File: config.mk
export PLATFORM = ihp-sg13g2
export DESIGN_NAME = mem_access_unit
export DESIGN_NICKNAME = d
export VERILOG_FILES = /design/src/rtl/mem_access_unit.sv
export SDC_FILE = /design/constraint.sdc
export NUM_CORES = 1
export LEC_CHECK = 0
export ABC_CLOCK_PERIOD_IN_PS = 1700
export BUFFER_PORTS_ARGS = -buffer_cell sg13g2_buf_2
export CORE_MARGIN = 17
export CORE_UTILIZATION = 30
export CTS_CLUSTER_SIZE = 8
export DETAILED_ROUTE_END_ITERATION = 6
export SETUP_SLACK_MARGIN = 0.1
export SLEW_MARGIN = 20
export SYNTH_ARGS = -nofsm -noshare
export SYNTH_HDL_FRONTEND = slang
export SYNTH_SLANG_ARGS = --single-unit
File: constraint.sdc
create_clock -name clk -period 1.7 [get_ports clk]
set_clock_uncertainty 0.15 [all_clocks]
set_input_delay 0.17 -clock clk [delete_from_list [all_inputs] [get_ports clk]]
set_output_delay 0.17 -clock clk [all_outputs]
set_load 0.01 [all_outputs]
File: src/rtl/mem_access_unit.sv
// Memory-stage access initiator: turns an M-stage load/store into a req/ack
// transaction, stalls the pipeline meanwhile and reports misalignment/timeout.
module mem_access_unit #(
    parameter int ADDR_W  = 6,
    parameter int TIMEOUT = 15
) (
    input  logic              clk,
    input  logic              rst_n,
    input  logic [5:0]        M_op,
    input  logic [31:0]       M_valE,
    input  logic [31:0]       M_valA,
    output logic [31:0]       m_valM,
    output logic              m_stall,
    output logic [1:0]        m_exc,
    output logic              dm_req,
    output logic              dm_we,
    output logic [ADDR_W-1:0] dm_addr,
    output logic [31:0]       dm_wdata,
    input  logic              dm_ack,
    input  logic [31:0]       dm_rdata
);

    // MIPS lw/sw opcodes
    localparam logic [5:0] ILW = 6'b100011;
    localparam logic [5:0] ISW = 6'b101011;

    localparam logic [1:0] IDLE = 2'd0;
    localparam logic [1:0] BUSY = 2'd1;
    localparam logic [1:0] DONE = 2'd2;

    localparam logic [1:0] EXC_NONE     = 2'b00;
    localparam logic [1:0] EXC_MISALIGN = 2'b01;
    localparam logic [1:0] EXC_TIMEOUT  = 2'b10;

    localparam logic [7:0] TIMEOUT_CNT = 8'(TIMEOUT);

    logic [1:0]        state_reg, state_next;
    logic [7:0]        cnt_reg, cnt_next;
    logic [1:0]        exc_reg, exc_next;
    logic [31:0]       valm_reg, valm_next;
    logic              we_reg, we_next;
    logic [ADDR_W-1:0] addr_reg, addr_next;
    logic [31:0]       wdata_reg, wdata_next;

    logic is_mem;
    logic misaligned;
    logic unused_bits;

    assign is_mem      = (M_op == ILW) || (M_op == ISW);
    assign misaligned  = (M_valE[1:0] != 2'b00);
    // Upper address bits lie outside the word-indexed memory.
    assign unused_bits = ^M_valE[31:ADDR_W+2];

    always_comb begin
        state_next = state_reg;
        cnt_next   = cnt_reg;
        exc_next   = exc_reg;
        valm_next  = valm_reg;
        we_next    = we_reg;
        addr_next  = addr_reg;
        wdata_next = wdata_reg;
        case (state_reg)
            IDLE: begin
                if (is_mem) begin
                    if (misaligned) begin
                        exc_next   = EXC_MISALIGN;
                        state_next = DONE;
                    end else begin
                        we_next    = (M_op == ISW);
                        addr_next  = M_valE[ADDR_W+1:2];
                        wdata_next = M_valA;
                        cnt_next   = 8'd1;
                        state_next = BUSY;
                    end
                end
            end
            BUSY: begin
                // Ack is checked first so a late ack still wins over the abort.
                if (dm_ack) begin
                    if (!we_reg) begin
                        valm_next = dm_rdata;
                    end
                    exc_next   = EXC_NONE;
                    state_next = DONE;
                end else if (cnt_reg >= TIMEOUT_CNT) begin
                    exc_next   = EXC_TIMEOUT;
                    state_next = DONE;
                end else if (cnt_reg != 8'hFF) begin
                    cnt_next = cnt_reg + 8'd1;
                end
            end
            DONE: begin
                state_next = IDLE;
            end
            default: begin
                state_next = IDLE;
            end
        endcase
    end

    always_ff @(posedge clk or negedge rst_n) begin
        if (!rst_n) begin
            state_reg <= IDLE;
            cnt_reg   <= 8'd0;
            exc_reg   <= EXC_NONE;
            valm_reg  <= 32'd0;
            we_reg    <= 1'b0;
            addr_reg  <= '0;
            wdata_reg <= 32'd0;
        end else begin
            state_reg <= state_next;
            cnt_reg   <= cnt_next;
            exc_reg   <= exc_next;
            valm_reg  <= valm_next;
            we_reg    <= we_next;
            addr_reg  <= addr_next;
            wdata_reg <= wdata_next;
        end
    end

    // Request and stall derive from state so a reset drops them immediately.
    assign dm_req   = (state_reg == BUSY);
    assign m_stall  = ((state_reg == IDLE) && is_mem) || (state_reg == BUSY);
    assign m_exc    = (state_reg == DONE) ? exc_reg : EXC_NONE;
    assign m_valM   = valm_reg;
    assign dm_we    = we_reg;
    assign dm_addr  = addr_reg;
    assign dm_wdata = wdata_reg;

endmodule

After elaboration in Yosys (flattened, before gate mapping)
Cells that the tools add are included.
{ "op_classes": {"n_bitwise": 2, "muxes": 16, "eq_ne": 12, "n_addsub": 1, "reduce_logical": 11, "magnitude_cmp": 1} }
{ "ops": {"columns": ["cell", "n"], "rows": [
  ["2-to-1 mux 8 bit", 5],
  ["2-to-1 mux 2 bit", 8],
  ["case mux 8 bit (2 select lines)", 1],
  ["== test 6 bit, second input constant", 2],
  ["!= test 2 bit, second input constant", 5],
  ["adder 8 x 1 -> 8 bit, second input constant", 1],
  ["greater-or-equal comparator 8 x 4 -> 1 bit, second input constant", 1],
  ["!= test 8 bit, second input constant", 1],
  ["case mux 2 bit (2 select lines)", 2],
  ["AND reduction 3 bit", 2],
  ["AND reduction 6 bit", 1],
  ["AND reduction 4 bit", 1],
  ["nonzero test 2 bit", 2],
  ["!= test 3 x 1 -> 1 bit, second input constant", 1],
  ["== test 2 x 1 -> 1 bit, second input constant", 1],
  ["== test 2 bit, second input constant", 1],
  ["zero test 2 bit", 1],
  ["logical OR 1 bit", 2],
  ["!= test 2 x 1 -> 1 bit, second input constant", 1],
  ["NOT 1 bit", 2],
  ["AND reduction 2 bit", 1],
  ["logical AND 1 bit", 1]
]} }
{ "totals": {"wordCells": 50, "input_bits": 105, "out_inout_bits": 75, "regBits": 83} }

Depth between registers and ports, before layout
Gate-level depths: netlist of run 1.
{ "logic_depth": {"ltp_word": 5, "ltp_mapped": 6, "mapped_depth_nobuf": 5} }

Worst setup path before layout of run 1
OpenSTA, ideal clock, no wires.
{ "synth_timing": {"path_kind": "reg-to-reg", "start": "reg state_reg[0]", "end": "reg we_reg, in the netlist dm_we", "setup_slack_ns": 0.512, "arrival_time_ns": 0.916, "path_buffers": 2, "setup_time_ns": 0.122, "path_stages_with_launch": 6, "synth_period_minus_slack_ns": 1.188, "required_ns": 1.428, "cell_sequence": "dfrbpq_1 or4_1 nor4_2 buf_8 buf_16 mux2_1"} }
{ "synth_between": {"elab_chain_len": 2} }
{ "synth_rtl": {"columns": ["item", "line", "source"], "rows": [
  ["from (decl)", "37", "logic [1:0] state_reg, state_next;"],
  ["from (signal assigned)", "111", "state_reg <= state_next;"],
  ["zero test 2 bit", "62", "case (state_reg)"],
  ["AND reduction 3 bit (no line)", null, null],
  ["to (signal assigned)", "115", "we_reg <= we_next;"],
  ["to (decl)", "41", "logic we_reg, we_next;"]
]} }
No other way between the ends.
A chain may end at the register's enable or synchronous reset.

Final worst setup path of run 1
{ "layout_timing": {"start": "reg state_reg[0]", "end": "reg addr_reg[1], in the netlist dm_addr[1]"} }
{ "layout_between": {"elab_chain_len": 2} }
{ "layout_rtl": {"columns": ["item", "line", "source"], "rows": [
  ["zero test 2 bit", "62", null],
  ["AND reduction 3 bit (no line)", null, null],
  ["to (signal assigned)", "116", "addr_reg <= addr_next;"],
  ["to (decl)", "42", "logic [ADDR_W-1:0] addr_reg, addr_next;"]
]} }
No other way between the ends.

==> flow_summary.ini, run 1 <==
[setup_path]
r2r_slack_ns = 0.25
critPathKind = reg2reg
required_ns = 1.72
cpPeakStageDelay_ns = 0.24
startpoint_type = flop
cp.arrival_ns = 1.47
slowest_stage = dfrbpq_1
crit_fanout = 8
worstSetupEndpointType = flop
worstPathCellList = or4_1 -> nor4_2 -> buf_8 -> buf_2 -> mux2_1

[clock_network]
cts-root-buf = buf_8
cts_tree = built
cts_inserted_buffers = 17
clkSinkCount = 83
clk_latency_ns = 0.29
cts_max_level = 4
postCtsSetupBuffers = 0
cts_max_path_buffers = 2
clk_transition_reported_paths_ns = 0.03

[place]
place_ws_ns = 0.2305
io_buffer_count = 155
gp_congestion = 0.5602
dpl.hpwl_mm = 9.746
place_area_mm2 = 0.007528

[sta]
fin_crit_sh_pct = 85.54
tns_ns = 0
slew_headroom_pct = 87.70
setup_violations = 0
worst_slew_pin_slew_ns = 0.3084
rsz0062_at_grt = no
fmax_mhz = 687.7
period_needed_ns = 1.454
drv_fanout = 1
setup_ws_ns = 0.2458
slew_viol_final = 0
hold_violations = 0

[drt]
vias = 2566
routed_via_density = 5.173
drt_iter0_markers = 100
drc_errors = 0
wl_metal2_mm = 7.235
antenna_left = 0
wl_metal4_um = 34
dr_wl_metal3_mm = 6.440
routedWlPerCell_um = 27.66
wirelength_mm = 13.72
drt_first_pass_iters = 4

[die]
tap_cells = 0
dieHeight_um = 177.0
core_mm2 = 0.01994
dieWidth_um = 177.0
die-area_mm2 = 0.03133
rows = 37
start_util_pct = 30.77
ios = 180

[final_layout]
layout.nets = 590
diodes = 0
drive_gt1_share_pct = 38.10
fillers = 1063
fin_util_pct = 47.93
final_cell_area_mm2 = 0.009556
area_growth_pct = 55.78

[yosys]
synth_nets = 321
avgSynthCellArea_um2 = 28.40
yosysMostFrequentCell = dfrbpq_1
synth.area.top_cells = dfrbpq_1 (66%), mux2_1 (20%), buf_16 (3.0%), buf_8 (1.5%), nor2_1 (1.1%)
synth_top_cell_area_share_pct = 66.28
yosysSeqAreaShare_pct = 66.28
synthFlopType = dfrbpq_1
synth_cell_types = 25
synth_common_cells = dfrbpq_1 (83), mux2_1 (68), nor2_1 (9)
ys_warn_count = 1
yosysTopAreaCell = dfrbpq_1
synth-seq-cells = 83
netlist_area_mm2 = 0.006134
synthCells = 216

[outcome]
violations = fanout limit
status = finished, violations left

[grt]
grt_pass1_wl_mm = 20.99
busiest_layer = Metal2
antenna_found_initial = 0
grt_pass1_vias = 2972
grt_max_degree = 17
overflow = 0
metal4_usage_pct = 0
grt_use_metal3_pct = 10.14
grt_util_metal2_pct = 14.21
grt_usage_pct = 5.983

[power]
clock_power_share_pct = 36.5
switching_share_pct = 16.40
power.switching_uw = 927.6
max-vdd-ir-drop_v = 0.02383
leakage_nw = 747.5
powerDensity_mw_per_mm2 = 591.9
p_int_mw = 4.728
p_seq_share_pct = 53.5
p_comb_share_pct = 9.9

[hold_path]
hold_class = in2reg

[run]
maxCapViolations = 0
worst paths after layout:
kind                                     startpoint                       end  cells past startpoint
max                        state_reg[0]$_DFFE_PN0P_    dm_addr[1]$_DFFE_PN0P_                      5
min                                       M_valE[1]  state_reg[1]$_DFFE_PN0P_                      5
max reg2reg                state_reg[0]$_DFFE_PN0P_    dm_addr[1]$_DFFE_PN0P_                      5
min reg2reg                  cnt_reg[7]$_DFFE_PN0P_    cnt_reg[7]$_DFFE_PN0P_                      1
max in group asynchronous                     rst_n   dm_wdata[7]$_DFFE_PN0P_                      4
min in group asynchronous                     rst_n     m_valM[6]$_DFFE_PN0P_                      2
routing by layer:
layer,part of all wire [%],vias up
Metal5,0.066,-
Metal4,0.25,2
Metal3,47,13
Metal2,53,1171
Metal1,-,1380
what timing repair did:
item	in CTS	in global routing
hold buffers	74	0
endpoints found under the hold margin	76	0
gates resized for setup	0	0
critical path: cells and delay by family, from the launching register on:
family | cells | cell delay, ns
buffers and inverters | 2 | 0.31
flip-flops | 1 | 0.24
multiplexers | 1 | 0.19
AND/OR/NAND/NOR | 2 | 0.45
power groups by stage:
| stage | Sequential, mW | Combinational (mW) | Clock, mW |
|---|---|---|---|
| finish | 3.03 | 0.563 | 2.07 |
| global route | 3.05 | 0.607 | 2.20 |
| floorplan | 3.08 | 0.134 | 0 |
| global placement | 3.04 | 0.455 | 0 |
| CTS | 3.03 | 0.564 | 2.11 |
| detailed placement | 3.05 | 0.459 | 0 |
placed cells by master (no fill, tap or decap), types with 2 or more instances in the layout:
cell type | netlist | layout
nor4_1 | 2 | 2
buf_1 | 0 | 20
mux2_2 | 3 | 3
dlygate4sd3_1 | 0 | 74
buf_8 | 4 | 2
inv_1 | 6 | 19
a21oi_1 | 5 | 5
nor2_1 | 9 | 9
buf_4 | 0 | 4
buf_16 | 4 | 16
dfrbpq_1 | 83 | 83
nor3_1 | 2 | 2
nor2b_1 | 5 | 5
mux2_1 | 68 | 68
nand2_1 | 2 | 2
and2_1 | 3 | 3
nand4_1 | 2 | 2
buf_2 | 1 | 160
o21ai_1 | 6 | 6
nand2b_1 | 3 | 3
cell type report:
| type | count | area (um^2) | area share, % |
|---|---|---|---|
| Clock buffer | 17 | 749.3 | 7.841 |
| Clock inverter | 13 | 70.76 | 0.7405 |
| Sequential cell | 83 | 4066 | 42.55 |
| Inverter | 6 | 32.66 | 0.3418 |
| Multi-Input combinational cell | 118 | 1751 | 18.32 |
| Timing Repair Buffer | 259 | 2887 | 30.21 |
kinds of logic after synthesis:
logic type             count (synthesis)  share of synthesized area (%)
DFF                                   83                          66.28
muxes                                 71                          21.09
buffers and inverters                 15                          5.176
and+or+nand+nor                       34                          5.442
AOI/OAI and AO/OA                     13                          2.011
stage by stage:
stage / cells / total power [mW] / hold slack [ns]
2_1_floorplan: 216 / 3.210 / 0.1049
3_3_place_gp: 392 / 3.498 / 0.1150
3_5_place_dp: 392 / 3.506 / 0.1228
4_1_cts: 496 / 5.706 / 0.03663
5_1_grt: 496 / 5.850 / 0.08454
6_report: 496 / 5.656 / 0.06272
No activity file was read; power rests on OpenSTA's default activity.
==> inputs of run 2 (changes only) <==
--- a/config.mk
+++ b/config.mk
@@ -5,6 +5,7 @@
 export SDC_FILE = /design/constraint.sdc
 export NUM_CORES = 1
 export LEC_CHECK = 0
+export ABC_AREA = 1
 export ABC_CLOCK_PERIOD_IN_PS = 1700
 export BUFFER_PORTS_ARGS = -buffer_cell sg13g2_buf_2
 export CORE_MARGIN = 17
==> run 2 against run 1 <==
Effect of this change:
- the run still ends with fanout limit unresolved
- design area increased by 0.15%
- register-to-register slack improved by 0.08 ns
- count of clock-buffer cells in the layout unchanged
- via count increased by 1.1%
- global-route usage about the same
- worst hold slack improved by 0.0088 ns
- non-clock buffer count decreased by 5
- die area increased by 0.17%
- synthesized cell count increased by 9.3%
- area after synthesis increased by 0.21%
- fmax increased by 5.8%
- critical endpoint is now m_valM[3]$_DFFE_PN0P_
- largest cell class unchanged
==> flow_summary.ini, run 2 <==
[outcome]
status = finished, violations left
violations = fanout limit

[drt]
antenna_left = 0
routedWlPerCell_um = 27.31
dr_wl_metal3_mm = 5.930
routed_via_density = 5.066
wl_metal4_um = 223
wirelength_mm = 13.99
vias = 2594
drt_iter0_markers = 90
wl_metal2_mm = 7.831
drc_errors = 0
drt_first_pass_iters = 4

[setup_path]
worstSetupEndpointType = flop
cp-startpoint = state_reg[1]$_DFFE_PN0P_
endpoint = m_valM[3]$_DFFE_PN0P_
r2r-end = m_valM[3]$_DFFE_PN0P_
startpoint_type = flop
required_ns = 1.72
r2r_slack_ns = 0.33
critPathKind = reg2reg
worstRegToRegCells = 6
r2r-start = state_reg[1]$_DFFE_PN0P_
cp.arrival_ns = 1.40
crit_fanout = 8

[place]
dpl.hpwl_mm = 10.16
gp_congestion = 0.5580
io_buffer_count = 155

[grt]
grt_pass1_wl_mm = 20.90
antenna_found_initial = 0
grt_max_degree = 17
grt_pass1_vias = 2999
overflow = 0
grt_usage_pct = 6.031

[final_layout]
seqCellArea_mm2 = 0.004066
final_cell_mix = buf_2 (160), dfrbpq_1 (83), dlygate4sd3_1 (73)
fillers = 1092
multi_input_area_mm2 = 0.001787
layout.nets = 606
diodes = 0
layout_commonest_cell = buf_2
area_growth_pct = 55.70
drive_gt1_share_pct = 36.52

[clock_network]
cts_inserted_buffers = 17
clkSinkCount = 83
ctsResizeCount = 0
cts_max_level = 4
clk_latency_ns = 0.29
cts_tree = built
clk_transition_reported_paths_ns = 0.03
cts_max_path_buffers = 2
cts-root-buf = buf_8

[yosys]
yosysTopAreaCell = dfrbpq_1
synth.area.top_cells = dfrbpq_1 (66%), mux2_1 (21%), buf_16 (2.2%), nand2_1 (2.1%), nor2_1 (1.7%)
synthFlopType = dfrbpq_1
synth_top_cell_area_share_pct = 66.15
netlist_area_mm2 = 0.006147
yosysMostFrequentCell = dfrbpq_1
synth_common_cells = dfrbpq_1 (83), mux2_1 (70), nand2_1 (18)
ys_warn_count = 1
synth_nets = 341
synthCells = 236
yosysSeqAreaShare_pct = 66.15
synth_cell_types = 20
synth-seq-cells = 83
avgSynthCellArea_um2 = 26.05

[power]
max-vdd-ir-drop_v = 0.01932
powerDensity_mw_per_mm2 = 659.3
clock_power_share_pct = 33.0
p_int_mw = 5.138
leakage_nw = 742.4
p_comb_share_pct = 14.3
power.switching_mw = 1.171
switching_share_pct = 18.56
p_seq_share_pct = 52.7

[sta]
drv_fanout = 1
fin_crit_sh_pct = 80.86
fmax_mhz = 727.5
slew_viol_final = 0
hold_violations = 0
tns_ns = 0
slew_headroom_pct = 90.80
setup_violations = 0
worst_slew_pin_slew_ns = 0.2307
holdWs_ns = 0.07151
period_needed_ns = 1.375
rsz0062_at_grt = no

[die]
die-area_mm2 = 0.03138
rows = 37
tap_cells = 0
start_util_pct = 30.83
core_mm2 = 0.01994
dieHeight_um = 177.1
dieWidth_um = 177.1
ios = 180

[run]
maxCapViolations = 0

[hold_path]
hold_class = in2reg
-- run 2: cells by family after synthesis --
family | share of synthesized area [%]
muxes | 20.66
DFF | 66.15
and+or+nand+nor | 8.117
AOI/OAI and AO/OA | 0.2952
buffers and inverters | 4.782
-- run 2: metal layers --
layer / GRT usage, % / part of all wire [%]
Metal5: 0 / 0
Metal4: 0.2882 / 1.6
Metal3: 9.407 / 42
Metal2: 15.09 / 56
-- run 2: repair_timing --
item	CTS	global route
setup buffers	0	0
endpoints found under the hold margin	74	0
endpoints found under the setup margin	0	0
hold buffers	73	0
-- run 2: cell type report --
type                    instances  area share [%]
flip-flops and latches         83           42.48
repair buffers                254           29.38
multi-input cells             130           18.67
clock buffers                  17           7.829
inverters                      15          0.8910
clock inverters                13          0.7393
-- run 2: how the worst min path moves through the flow --
stage | startpoint | end | slack (ns) | cells past startpoint
6_report | M_op[1] | dm_wdata[16]$_DFFE_PN0P_ | 0.07 | 5
3_3_place_gp | exc_reg[0]$_DFFE_PN0P_ | exc_reg[0]$_DFFE_PN0P_ | 0.12 | 2
4_1_cts | M_valE[1] | exc_reg[0]$_DFFE_PN0P_ | 0.06 | 5
2_1_floorplan | cnt_reg[6]$_DFFE_PN0P_ | cnt_reg[6]$_DFFE_PN0P_ | 0.11 | 2
5_1_grt | M_op[0] | dm_wdata[16]$_DFFE_PN0P_ | 0.05 | 5
3_5_place_dp | exc_reg[1]$_DFFE_PN0P_ | exc_reg[1]$_DFFE_PN0P_ | 0.14 | 2
-- run 2: worst max-delay path, cell delays in order, from the launching register on --
cell and delay (ns):
dfrbpq_1 0.24, nor2_2 0.17, nand3_1 0.14, buf_8 0.12
buf_2 0.12, buf_2 0.16, mux2_1 0.16
-- run 2: power by group through the flow --
stage | Clock [mW] | Combinational [mW] | Sequential (mW)
3_3_place_gp | 0 | 0.797 | 3.35
4_1_cts | 2.13 | 0.909 | 3.33
6_report | 2.08 | 0.901 | 3.33
3_5_place_dp | 0 | 0.807 | 3.35
2_1_floorplan | 0 | 0.334 | 3.39
5_1_grt | 2.22 | 0.988 | 3.36
-- run 2: stage by stage --
step	worst slack (ns)	power, mW	instances	instance area, um^2	util, %
floorplan	0.6446	3.722	236	6147	-
global placement	0.3441	4.142	409	7559	37.91
detailed placement	0.3121	4.158	409	7559	37.91
CTS	0.2864	6.372	512	9571	48.00
global route	0.1557	6.573	512	9571	48.00
finish	0.3254	6.310	512	9571	48.00
